==> src/rtl/instr_sequencer.sv <==
// Multicycle FETCH/PREP/EXEC/IDLE sequencer with instruction register,
// one-hot opcode decode, run/step control, halt detect and retire counter.
module instr_sequencer #(
    parameter int CNT_W = 16
) (
    input  logic             clk,
    input  logic             rst_n,
    input  logic             run,
    input  logic             step,
    input  logic             ld_ir,
    input  logic             sm_en,
    input  logic [7:0]       ram_dout,
    output logic [1:0]       sm,
    output logic [7:0]       ir,
    output logic             mova,
    output logic             movb,
    output logic             movc,
    output logic             movd,
    output logic             add,
    output logic             sub,
    output logic             jmp,
    output logic             jg,
    output logic             in1,
    output logic             out1,
    output logic             movi,
    output logic             halt,
    output logic             illegal,
    output logic             halted,
    output logic             busy,
    output logic [CNT_W-1:0] icount
);

    typedef enum logic [1:0] {
        S_FETCH = 2'b00,
        S_PREP  = 2'b01,
        S_EXEC  = 2'b10,
        S_IDLE  = 2'b11
    } state_t;

    state_t           r_sm;
    state_t           w_sm_nxt;
    logic [7:0]       r_ir;
    logic             r_ir_valid;
    logic             r_step_pend;
    logic [CNT_W-1:0] r_icount;
    logic             w_go;
    logic             w_start;
    logic             w_halted;
    logic [11:0]      w_dec;
    logic             w_ill;

    assign w_go    = run | r_step_pend;
    assign w_start = (r_sm == S_IDLE) & sm_en & w_go;

    // Next-state selection; every move waits for the controller's sm_en.
    always_comb begin
        w_sm_nxt = r_sm;
        if (sm_en) begin
            unique case (r_sm)
                S_IDLE:  w_sm_nxt = w_go ? S_FETCH : S_IDLE;
                S_FETCH: w_sm_nxt = S_PREP;
                S_PREP:  w_sm_nxt = S_EXEC;
                S_EXEC:  w_sm_nxt = run ? S_FETCH : S_IDLE;
            endcase
        end
    end

    // State register, instruction register, step latch and retire counter.
    always_ff @(posedge clk) begin
        if (!rst_n) begin
            r_sm        <= S_IDLE;
            r_ir        <= 8'h00;
            r_ir_valid  <= 1'b0;
            r_step_pend <= 1'b0;
            r_icount    <= '0;
        end else begin
            r_sm <= w_sm_nxt;
            if (ld_ir && r_sm == S_FETCH) begin
                r_ir       <= ram_dout;
                r_ir_valid <= 1'b1;
            end
            if (w_start)
                r_step_pend <= 1'b0;
            else if (step && !run && !w_halted)
                r_step_pend <= 1'b1;
            if (r_sm == S_EXEC && sm_en)
                r_icount <= r_icount + 1'b1;
        end
    end

    // One-hot opcode decode; unassigned codes flag illegal and act as NOP.
    always_comb begin
        w_dec = 12'h000;
        w_ill = 1'b0;
        if (r_ir_valid) begin
            case (r_ir[7:4])
                4'b1111: w_dec = 12'h800;
                4'b1101: w_dec = 12'h400;
                4'b1100: w_dec = 12'h200;
                4'b1010: w_dec = 12'h100;
                4'b1001: w_dec = 12'h080;
                4'b0110: w_dec = 12'h040;
                4'b0000: w_dec = 12'h020;
                4'b0001: w_dec = 12'h010;
                4'b0010: w_dec = 12'h008;
                4'b0100: w_dec = 12'h004;
                4'b0111: w_dec = 12'h002;
                4'b1000: w_dec = 12'h001;
                default: w_ill = 1'b1;
            endcase
        end
    end

    assign {mova, movb, movc, movd, add, sub,
            jmp, jg, in1, out1, movi, halt} = w_dec;

    assign w_halted = (r_sm == S_EXEC) & halt & ~sm_en;
    assign halted   = w_halted;
    assign illegal  = w_ill;
    assign busy     = (r_sm != S_IDLE);
    assign sm       = r_sm;
    assign ir       = r_ir;
    assign icount   = r_icount;

endmodule
==> config.mk <==
export PLATFORM = ihp-sg13g2
export DESIGN_NAME = instr_sequencer
export DESIGN_NICKNAME = d
export VERILOG_FILES = /design/src/rtl/instr_sequencer.sv
export SDC_FILE = /design/constraint.sdc
export NUM_CORES = 1
export LEC_CHECK = 0
export BUFFER_PORTS_ARGS = -buffer_cell sg13g2_buf_2
export CORE_MARGIN = 18
export CORE_UTILIZATION = 40
export CTS_BUF_LIST = sg13g2_buf_8
export CTS_CLUSTER_SIZE = 6
export DETAILED_ROUTE_END_ITERATION = 10
export PLACE_DENSITY = 0.65
export SYNTH_ARGS = -nofsm -noshare
export SYNTH_HDL_FRONTEND = slang
export SYNTH_SLANG_ARGS = --single-unit
==> constraint.sdc <==
create_clock -name clk -period 3.5 [get_ports clk]
set_clock_uncertainty 0.2 [all_clocks]
set_input_delay 0.35 -clock clk [delete_from_list [all_inputs] [get_ports clk]]
set_output_delay 0.35 -clock clk [all_outputs]
set_load 0.02 [all_outputs]
# --- Yosys cells after proc, flatten, opt, wreduce, memory -nomap -nowiden ---
# Cells that the tools add are included.
classes:
  addsub: 1
  mul: 0
  div_mod_pow: 0
  magnitude_cmp: 0
  eq_ne: 15
  shifts: 0
  muxes: 7
  n_bitwise: 7
  reduce_logical: 10
op_table:
  columns: ["operator", "n"]
  rows:
  - ["$pmux W12 S12", 1]
  - ["$eq A4 B4 Y1 const B", 6]
  - ["$add A16 B1 Y16 const B", 1]
  - ["$eq A4 B3 Y1 const B", 3]
  - ["$mux W12", 1]
  - ["$reduce_or A12 Y1", 1]
  - ["$pmux W2 S4", 1]
  - ["$and A1 B1 Y1", 4]
  - ["$eq A2 B2 Y1 const B", 2]
  - ["$eq A4 B1 Y1 const B", 1]
  - ["$eq A4 B2 Y1 const B", 1]
  - ["$logic_and A1 B1 Y1", 4]
  - ["$logic_not A4 Y1", 1]
  - ["$mux W2", 2]
  - ["$eq A2 B1 Y1 const B", 1]
  - ["$logic_not A1 Y1", 2]
  - ["$logic_not A2 Y1", 1]
  - ["$mux W1", 2]
  - ["$ne A2 B2 Y1 const B", 1]
  - ["$not A1 Y1", 2]
  - ["$reduce_or A2 Y1", 1]
  - ["$or A1 B1 Y1", 1]
word_totals:
  register_bits: 28
  latch_bits: 0
  mem_bits_rw: 0
  romBits: 0
  input_bits: 14
  output_inout_bits: 41
  n_memories: 0

# --- Logic depth before layout (Yosys ltp) ---
# Gate-level depths: netlist of run 1.
depth:
  word_depth: 7
  depth_mapped: 7
  ltp_nobuf: 4

# --- Least setup slack after synthesis of run 1 ---
# OpenSTA, ideal clock, no wires.
synth_path:
  kind: "register to output"
  startpoint: "reg r_ir[6], in the netlist ir[6]"
  endpoint: "out halted"
  arrival_ps: 933
  setup_slack_ps: 2017
  path_stages_with_launch: 4
  path_buffers: 0
  cell_sequence: "dfrbpq_1 nand3b_1 nor3_1 and2_1"
synth_via:
  elab_chain_cells: 5
synth_rtl:
  columns: ["item", "line", "source"]
  rows:
  - ["from (decl)", "42", "logic [7:0] r_ir;"]
  - ["from (signal assigned)", "79", "r_ir <= ram_dout;"]
  - ["$eq A4 B4 Y1, or another cell as far along", "96", "case (r_ir[7:4])"]
  - ["$pmux W12 S12 *", "96", null]
  - ["$mux W12 *", "95", "if (r_ir_valid) begin"]
  - ["via halt", "26", "output logic halt,"]
  - ["$and A1 B1 Y1 * (2 in a row)", "117", "assign w_halted = (r_sm == S_EXEC) & halt & ~sm_en;"]
  - ["to (decl)", "28", "output logic halted,"]
# Mark *: on every way through the listed nets, which the timed path passes. The rest lies on a longest branch.

# --- Worst setup path after layout of run 1 ---
layout_path:
  startpoint: "reg r_sm[1], in the netlist sm[1]"
  endpoint: "reg r_icount[14], in the netlist icount[14]"
layout_via:
  elab_chain_cells: 2
layout_rtl:
  columns: ["item", "line", "source"]
  rows:
  - ["from (decl)", "40", "state_t r_sm;"]
  - ["from (signal assigned)", "77", "r_sm <= w_sm_nxt;"]
  - ["$eq A2 B2 Y1", "86", "if (r_sm == S_EXEC && sm_en)"]
  - ["$logic_and A1 B1 Y1", "86", null]
  - ["to (signal assigned)", "87", "r_icount <= r_icount + 1'b1;"]
  - ["to (decl)", "45", "logic [CNT_W-1:0] r_icount;"]
# No other way between the ends.
# A chain may end at the register's enable or synchronous reset.

==> results of run 1 <==
[logic make-up (layout without fill, tap and decap cells)]
| group | Yosys count | after routing | synth area share [%] |
|---|---|---|---|
| xor+xnor | 8 | 8 | 4.17 |
| compound gates | 26 | 26 | 8.80 |
| other cells | 1 | 28 | 0.261 |
| simple gates | 85 | 85 | 28.1 |
| buf+inv | 21 | 84 | 5.48 |
| flops | 28 | 28 | 49.3 |
| mux | 6 | 6 | 3.91 |
[flip-flops by register name, indices dropped and copies added, names as in the netlist]
register     flops
r_step_pend      1
r_ir_valid       1
icount          16
ir               8
sm               2
[final timing paths]
path	startpoint	endpoint	cells after the start	slack (ps)
min	ir[2]$_SDFFE_PN0P_	ir[2]$_SDFFE_PN0P_	2	100
max reg2reg	sm[1]$_SDFFE_PN1P_	icount[14]$_SDFFE_PN0P_	5	1940
max	sm[1]$_SDFFE_PN1P_	icount[14]$_SDFFE_PN0P_	5	1940
min reg2reg	ir[2]$_SDFFE_PN0P_	ir[2]$_SDFFE_PN0P_	2	100
[critical path, cell delays in order (launching register included)]
cell	delay, ps
dfrbpq_1	190
buf_1	140
nand3b_1	170
nor4_2	360
and3_1	210
mux2_1	160
[cell type report]
type | instances | share of cell area, %
multi-input cells | 125 | 34.8
flip-flops and latches | 28 | 38.2
inverters | 13 | 1.97
clock buffers | 5 | 3.28
repair buffers | 66 | 16.1
tie cells | 28 | 5.66
[layout by cell type (no fill, tap or decap), drive strengths merged]
cell type,netlist,final
a22oi,1,1
nand3b,4,4
and4,1,1
nand3,2,2
or3,3,3
nor3,10,10
nand4,4,4
nand2b,11,11
nor4,4,4
xnor2,8,8
and2,9,9
buf,8,71
nand2,14,14
dfrbpq,28,28
inv,13,13
o21ai,9,9
nor2b,2,2
tiehi,1,28
or4,1,1
a21o,2,2
nor2,18,18
mux2,6,6
and3,2,2
a21oi,14,14
[report_power, final]
part	switching [mW]	internal (mW)	total [mW]
clock	0.0718	0.106	0.177
sequential	0.00198	0.436	0.438
combinational	0.0204	0.0127	0.0331
[stage by stage]
step / power (mW) / std cells / setup slack, ps
2_1_floorplan: 0.463 / 202 / 2020
3_3_place_gp: 0.475 / 260 / 1900
3_5_place_dp: 0.475 / 260 / 1880
4_1_cts: 0.654 / 265 / 1930
5_1_grt: 0.670 / 265 / 1820
6_report: 0.649 / 265 / 1940
[layer usage]
| layer | vias up | global-route usage [%] | share of wire (%) |
|---|---|---|---|
| Metal5 | - | 0 | 0 |
| Metal1 | 764 | - | - |
| Metal2 | 569 | 12.8 | 54 |
| Metal4 | 0 | 0 | 0.11 |
| Metal3 | 4 | 8.68 | 46 |
==> impl_metrics.env, run 1 <==
export IMPL_maxSlewHeadroom_pct=84.8
export IMPL_areaGrowthSynthToFinish_pct=29.1
export IMPL_multi_input_area_um2=1250
export IMPL_die_area_um2=14300
export IMPL_grt_pass1_wl_mm=8.45
export IMPL_synth_top_area_share_pct=49.3
export IMPL_metal3_length_mm=2.45
export IMPL_postLayoutCellArea_um2=3590
export IMPL_gp_congestion=0.483
export IMPL_numCtsBuffers=5
export IMPL_drc=0
export IMPL_fp_dieH_um=119
export IMPL_ctsHtreeMaxLevel=2
export IMPL_rows=21
export IMPL_period_share_pct=44.5
export IMPL_rsz0062_at_grt="no"
export IMPL_grt_pass1_vias=1352
export IMPL_max_cap_violations=0
export IMPL_num_io_pins=55
export IMPL_clkLatencyLatePin_ps=140
export IMPL_initial_core_util_pct=42.2
export IMPL_cts_buffer_depth=2
export IMPL_p_per_area_nw_per_um2=181
export IMPL_vias=1337
export IMPL_via_per_inst=5.05
export IMPL_synth_common_cells="28 x dfrbpq_1, 18 x nor2_1, 14 x a21oi_1, 14 x nand2_1, 13 x inv_1"
export IMPL_grt_remaining_overflow=0
export IMPL_fin_tns_setup_ps=0
export IMPL_drtIter0Drc=97
export IMPL_worst_setup_path_type="flip-flop to flip-flop"
export IMPL_fin_hold_ws_ps=103
export IMPL_path_clk_slew_ps=30
export IMPL_drtAntennaViolNets=0
export IMPL_grt_max_degree=9
export IMPL_final_util_pct=54.5
export IMPL_cts_hold_buf=0
export IMPL_ys_seq_area_share_pct=49.3
export IMPL_mappedNetlistArea_um2=2780
export IMPL_core_um2=6590
export IMPL_nets=281
export IMPL_ff_latch_area_um2=1370
export IMPL_synth_area_top_cells="dfrbpq_1 49%, nor2_1 4.7%, a21oi_1 4.6%"
export IMPL_dp_hpwl_mm=4.31
export IMPL_synthDistinctLibCells=27
export IMPL_vdd_drop_max_v=0.00126
export IMPL_grt_usage_pct=5.24
export IMPL_clock_sinks=28
export IMPL_fmax_mhz=641
export IMPL_die_w_um=119
export IMPL_metal4_length_um=6
export IMPL_cts_tree="built"
export IMPL_nFillCells=399
export IMPL_fin_crit_ps=1560
export IMPL_antenna_found_initial=0
export IMPL_cp_start_kind="flip-flop"
export IMPL_taps=0
export IMPL_cts_root_buf="buf_8"
export IMPL_synth_largest_area_cell="dfrbpq_1"
export IMPL_maxSlewViolCount=0
export IMPL_hp_class="flip-flop to flip-flop"
export IMPL_avgRoutedWirePerCell_um=20.0
export IMPL_syn_instance_count=175
export IMPL_drt_total_wl_mm=5.30
export IMPL_end_kind="flip-flop"
export IMPL_cp_arrival_ps=1380
export IMPL_post_cts_setup_buffer_count=0
export IMPL_drive_gt1_share_pct=22.6
export IMPL_numPortBuffers=54
export IMPL_synth_flop_cell="dfrbpq_1"
export IMPL_drt_first_pass_iters=3
export IMPL_ys_warn_count=1
export IMPL_hold_viol_final=0
export IMPL_crit_fanout=8
export IMPL_cp_data_required_time_ps=3320
export IMPL_setup_viol=0
export IMPL_avgSynthCellArea_um2=15.9
export IMPL_ctsResizeCount=0
export IMPL_ys_seq_elements=28
export IMPL_drt_metal2_wl_mm=2.85
export IMPL_power_leakage_nw=199
export IMPL_worst_pin_slew_ps=380
export IMPL_synth_most_common_cell="dfrbpq_1"
export IMPL_drv_fanout=0
export IMPL_place_area_um2=3470
export IMPL_status="completed"
export IMPL_num_antenna_cells=0
Power figures use the tool's default switching activity.
==> run 2: changes to the inputs <==
--- a/config.mk
+++ b/config.mk
@@ -11,7 +11,7 @@
 export CTS_BUF_LIST = sg13g2_buf_8
 export CTS_CLUSTER_SIZE = 6
 export DETAILED_ROUTE_END_ITERATION = 10
-export PLACE_DENSITY = 0.65
+export PLACE_DENSITY = 0.68
 export SYNTH_ARGS = -nofsm -noshare
 export SYNTH_HDL_FRONTEND = slang
 export SYNTH_SLANG_ARGS = --single-unit
==> constraint.sdc (replaced) <==
create_clock -name clk -period 1.4 [get_ports clk]
set_clock_uncertainty 0.2 [all_clocks]
set_input_delay 0.14 -clock clk [delete_from_list [all_inputs] [get_ports clk]]
set_output_delay 0.14 -clock clk [all_outputs]
set_load 0.02 [all_outputs]
==> run 2 against run 1 <==
Register-to-register slack got worse by 1900 ps. Final cell count rose by 3.8%. Sequential power rose to 2.5 times the previous value. Largest cell class unchanged. Utilization rose by 1.7 points. Final area rose by 3.2%. Flip-flop and latch count did not move. Non-clock buffer count rose by 9.
==> impl_metrics.env, run 2 (synthesized netlist as in run 1, its figures left out) <==
export IMPL_p_per_area_nw_per_um2=441
export IMPL_fin_crit_ps=1320
export IMPL_crit_slowest_cell="or4_1"
export IMPL_worst_setup_path_type="flip-flop to flip-flop"
export IMPL_status="completed"
export IMPL_drt_total_wl_mm=5.31
export IMPL_nFillCells=380
export IMPL_drv_fanout=0
export IMPL_drtIter0Drc=60
export IMPL_cp_data_required_time_ps=1220
export IMPL_maxSlewHeadroom_pct=92.3
export IMPL_fp_dieH_um=119
export IMPL_num_io_pins=55
export IMPL_grt_remaining_overflow=0
export IMPL_metal3_length_mm=2.49
export IMPL_clock_sinks=28
export IMPL_cts_tree="built"
export IMPL_ctsHtreeMaxLevel=2
export IMPL_clkLatencyLatePin_ps=140
export IMPL_dp_cells=264
export IMPL_die_area_um2=14300
export IMPL_taps=0
export IMPL_rows=21
export IMPL_fin_hold_ws_ps=15.5
export IMPL_power_total_mw=1.63
export IMPL_finalNonFillerCells=275
export IMPL_drc=0
export IMPL_die_w_um=119
export IMPL_dp_hpwl_mm=4.34
export IMPL_grtUsagemetal3_pct=9.06
export IMPL_maxSlewViolCount=0
export IMPL_power_leakage_nw=196
export IMPL_vias=1410
export IMPL_numPortBuffers=54
export IMPL_crit_fanout=7
export IMPL_cp_arrival_ps=1140
export IMPL_num_antenna_cells=0
export IMPL_hold_viol_final=0
export IMPL_layout_common_cells="55 x buf_2, 28 x tiehi, 25 x dfrbpq_1"
export IMPL_slowest_delay_ps=260
export IMPL_cts_root_buf="buf_8"
export IMPL_grt_pass1_wl_mm=8.52
export IMPL_drt_metal2_wl_mm=2.77
export IMPL_rsz0062_at_grt="yes"
export IMPL_grt_max_degree=9
export IMPL_areaGrowthSynthToFinish_pct=33.2
export IMPL_hold_start="rst_n"
export IMPL_cts_buffer_depth=2
export IMPL_cp_start_kind="flip-flop"
export IMPL_max_cap_violations=0
export IMPL_drtAntennaViolNets=0
export IMPL_grt_usage_pct=5.22
export IMPL_vdd_drop_max_v=0.00376
export IMPL_setup_viol=0
export IMPL_use_metal4_pct=0
export IMPL_path_clk_slew_ps=30
export IMPL_numCtsBuffers=5
export IMPL_startpoint="icount[4]$_SDFFE_PN0P_"
export IMPL_final_common_cell="buf_2"
export IMPL_final_util_pct=56.2
export IMPL_fin_tns_setup_ps=0
export IMPL_grt_pass1_vias=1459
export IMPL_largest_reg_flops=16
export IMPL_avgRoutedWirePerCell_um=19.3
export IMPL_drt_first_pass_iters=4
export IMPL_r2r_start="icount[4]$_SDFFE_PN0P_"
export IMPL_via_per_inst=5.13
export IMPL_crit_chain="nand4_1, buf_1, or4_1, or3_1, a21oi_1"
export IMPL_grt_busiest_layer="Metal2"
export IMPL_metal4_length_um=51
export IMPL_hp_class="primary input to flip-flop"
export IMPL_drive_gt1_share_pct=23.3
export IMPL_nets=290
export IMPL_end_kind="flip-flop"
export IMPL_gp_congestion=0.484
export IMPL_core_um2=6590
export IMPL_initial_core_util_pct=42.2
export IMPL_fmax_mhz=755
export IMPL_worst_pin_slew_ps=193
export IMPL_grt_util_metal2_pct=12.2
export IMPL_antenna_found_initial=0
export IMPL_period_share_pct=94.6
==> run 2: changes by cell type in the layout (fill, tap and decap cells not counted) <==
cell / before / now
buf_1: 12 / 16
dlygate4sd3_1: 0 / 4
dfrbpq_1: 28 / 25
dfrbpq_2: 0 / 3
buf_2: 54 / 55
inv_1: 13 / 14
==> run 2: through the flow <==
stage	cell area, um2	setup slack [ps]
after floorplan	2980	0.0233
after global placement	3510	109
after detailed placement	3510	53.9
after CTS	3700	39.2
after global routing	3710	-1.68
final	3710	75.7
==> run 2: critical path: cells and delay by family, from the launching register on <==
kind / cells / cell delay [ps]
compound gates: 1 / 70
buf+inv: 1 / 120
flops: 1 / 200
simple gates: 3 / 610
==> run 2: layout make-up <==
cell class | count | area, um2 | share of cell area, %
Timing Repair Buffer | 75 | 680 | 18.4
Inverter | 13 | 70.8 | 1.91
Multi-Input combinational cell | 125 | 1250 | 33.8
Clock inverter | 1 | 5.44 | 0.147
Clock buffer | 5 | 118 | 3.18
Sequential cell | 28 | 1380 | 37.2
Tie cell | 28 | 203 | 5.48
==> run 2: worst paths after layout <==
| kind | to | slack (ps) | depth (start not counted) |
|---|---|---|---|
| worst max-delay path | icount[9]$_SDFFE_PN0P_ | 80 | 5 |
| worst min-delay path | icount[13]$_SDFFE_PN0P_ | 20 | 3 |
| worst min register to register | ir[3]$_SDFFE_PN0P_ | 110 | 2 |
| worst max register to register | icount[9]$_SDFFE_PN0P_ | 80 | 5 |
==> run 2: what timing repair did <==
action / CTS / global route
resized for setup: 0 / 0
endpoints found under the setup margin: 0 / 4
hold buffers: 4 / 0
setup buffers: 0 / 1
hold endpoints to repair: 4 / 0
==> run 2: report_power, final <==
| group | switching, mW | internal [mW] | total, mW |
|---|---|---|---|
| registers | 0.00525 | 1.09 | 1.10 |
| logic | 0.0521 | 0.0379 | 0.0900 |
| clock network | 0.180 | 0.266 | 0.447 |
| total | 0.238 | 1.40 | 1.63 |
==> run 2: metal layers <==
metal   up-vias  share of wire, %
Metal5        -                 0
Metal4        0              0.96
Metal3        6                47
Metal2      622                52
Metal1      782                 -
==> run 3: changes to the inputs <==
--- a/config.mk
+++ b/config.mk
@@ -11,7 +11,9 @@
 export CTS_BUF_LIST = sg13g2_buf_8
 export CTS_CLUSTER_SIZE = 6
 export DETAILED_ROUTE_END_ITERATION = 10
+export GPL_ROUTABILITY_DRIVEN = 0
 export PLACE_DENSITY = 0.68
+export REMOVE_ABC_BUFFERS = 1
 export SYNTH_ARGS = -nofsm -noshare
 export SYNTH_HDL_FRONTEND = slang
 export SYNTH_SLANG_ARGS = --single-unit
==> run 3 against run 2 <==
Total power down 0.31%. Critical path type unchanged. Global-route usage up 0.35 points. Worst hold slack better by 22 ps. Final cell count up 0.73%. Setup slack better by 23 ps. Routed wire length up 4.6%. Largest cell class unchanged. Die area unchanged. First-iteration DRC count up 1.7%. Register-to-register slack better by 20 ps. Maximum frequency up 1.8%. Via count down 2.0%. Utilization up 0.33 points.
==> impl_metrics.env, run 3 (synthesized netlist as in run 1, its figures left out) <==
export IMPL_rows=21
export IMPL_power_frac_seq_pct=67.3
export IMPL_max_cap_violations=0
export IMPL_initial_core_util_pct=42.2
export IMPL_drive_gt1_share_pct=23.1
export IMPL_cp_arrival_ps=1120
export IMPL_via_per_inst=4.99
export IMPL_drt_total_wl_mm=5.56
export IMPL_fin_tns_setup_ps=0
export IMPL_power_leakage_nw=195
export IMPL_clock_sinks=28
export IMPL_status="completed"
export IMPL_cp_data_required_time_ps=1220
export IMPL_drv_fanout=0
export IMPL_nFillCells=386
export IMPL_grt_pass1_vias=1449
export IMPL_end_kind="flip-flop"
export IMPL_grt_max_degree=9
export IMPL_p_per_area_nw_per_um2=437
export IMPL_power_frac_clock_pct=27.0
export IMPL_layout_common_cells="57 x buf_2, 28 x dfrbpq_1, 28 x tiehi"
export IMPL_internal_power_mw=1.39
export IMPL_drtIter0Drc=61
export IMPL_p_comb_share_pct=5.7
export IMPL_die_area_um2=14300
export IMPL_ctsHtreeMaxLevel=2
export IMPL_core_um2=6590
export IMPL_numPortBuffers=54
export IMPL_num_antenna_cells=0
export IMPL_cp_num_buf_inv=0
export IMPL_largest_reg_flops=16
export IMPL_taps=0
export IMPL_rsz0062_at_grt="no"
export IMPL_areaGrowthSynthToFinish_pct=34.0
export IMPL_crit_chain="nand4_1, or4_1, or3_1, a21oi_1"
export IMPL_grt_pass1_wl_mm=8.79
export IMPL_setup_viol=0
export IMPL_cts_root_buf="buf_8"
export IMPL_clkLatencyLatePin_ps=140
export IMPL_dp_hpwl_mm=4.43
export IMPL_cts_buffer_depth=2
export IMPL_grt_remaining_overflow=0
export IMPL_antenna_found_initial=0
export IMPL_drt_first_pass_iters=4
export IMPL_fp_dieH_um=119
export IMPL_final_util_pct=56.6
export IMPL_avgRoutedWirePerCell_um=20.1
export IMPL_worst_setup_path_type="flip-flop to flip-flop"
export IMPL_fin_crit_ps=1300
export IMPL_period_share_pct=93.0
export IMPL_p_sw_share_pct=14.4
export IMPL_final_common_cell="buf_2"
export IMPL_nets=293
export IMPL_p_sw_uw=235
export IMPL_worst_pin_slew_ps=190
export IMPL_grt_usage_pct=5.58
export IMPL_drtAntennaViolNets=0
export IMPL_vias=1382
export IMPL_cts_tree="built"
export IMPL_die_w_um=119
export IMPL_crit_slowest_cell="or4_1"
export IMPL_num_io_pins=55
export IMPL_hp_class="primary input to flip-flop"
export IMPL_cp_start_kind="flip-flop"
export IMPL_crit_fanout=7
export IMPL_numCtsBuffers=5
export IMPL_maxSlewHeadroom_pct=92.4
export IMPL_vdd_drop_max_v=0.00491
export IMPL_path_clk_slew_ps=30
export IMPL_hold_viol_final=0
export IMPL_slowest_delay_ps=330
export IMPL_maxSlewViolCount=0
export IMPL_fmax_mhz=768
export IMPL_drc=0
export IMPL_cp_top_family="simple AND/OR/NAND/NOR gates"
==> run 3: worst register-to-register path: cells and delay by family, from the launching register on <==
family | cells | stage delay (ps)
AND/OR/NAND/NOR | 3 | 690
flip-flops | 1 | 210
AO/OA/AOI/OAI | 1 | 80
==> run 3: path summary, 6_finish.rpt <==
check / to / slack [ps] / start / cells after the start
max: icount[12]$_SDFFE_PN0P_ / 100 / icount[3]$_SDFFE_PN0P_ / 4
min: r_step_pend$_SDFFE_PP0P_ / 40 / step / 4
max reg2reg: icount[12]$_SDFFE_PN0P_ / 100 / icount[3]$_SDFFE_PN0P_ / 4
min reg2reg: ir[2]$_SDFFE_PN0P_ / 100 / ir[2]$_SDFFE_PN0P_ / 2
==> run 3: power groups by stage <==
stage | combinational [mW] | sequential (mW) | clock (mW)
after floorplan | 0.0366 | 1.11 | 0
after global routing | 0.105 | 1.10 | 0.483
final | 0.0928 | 1.10 | 0.441
after global placement | 0.0834 | 1.10 | 0
after CTS | 0.0924 | 1.10 | 0.449
after detailed placement | 0.0853 | 1.11 | 0
==> run 3: what timing repair did <==
item	CTS	global route
endpoints found under the setup margin	0	7
endpoints found under the hold margin	4	0
setup buffers	0	1
resized for setup	0	3
hold buffers	4	0
==> run 3: per-layer routing <==
layer	part of all wire, %	wire (um)	global-route usage, %
Metal2	57	3150	14.7
Metal3	43	2390	8.35
Metal5	0	0	0
Metal4	0.52	29	0
==> run 3: final cells by class <==
cell class / instances / area, um2 / area share [%]
Clock buffer: 5 / 118 / 3.16
Inverter: 13 / 70.8 / 1.90
Timing Repair Buffer: 78 / 706 / 18.9
Tie cell: 28 / 203 / 5.45
Multi-Input combinational cell: 125 / 1260 / 33.8
Sequential cell: 28 / 1370 / 36.8
==> run 3: stage by stage <==
step                area (um2)  cells  worst slack [ps]  total power [mW]  hold slack, ps
global route              3730    277              22.9              1.68            39.1
finish                    3730    277              98.5              1.63            37.2
detailed placement        3530    267              64.4              1.19            96.8
CTS                       3710    276              54.5              1.64            30.8
global placement          3530    267               115              1.19            93.4
floorplan                 2900    194              -158              1.15            5.36
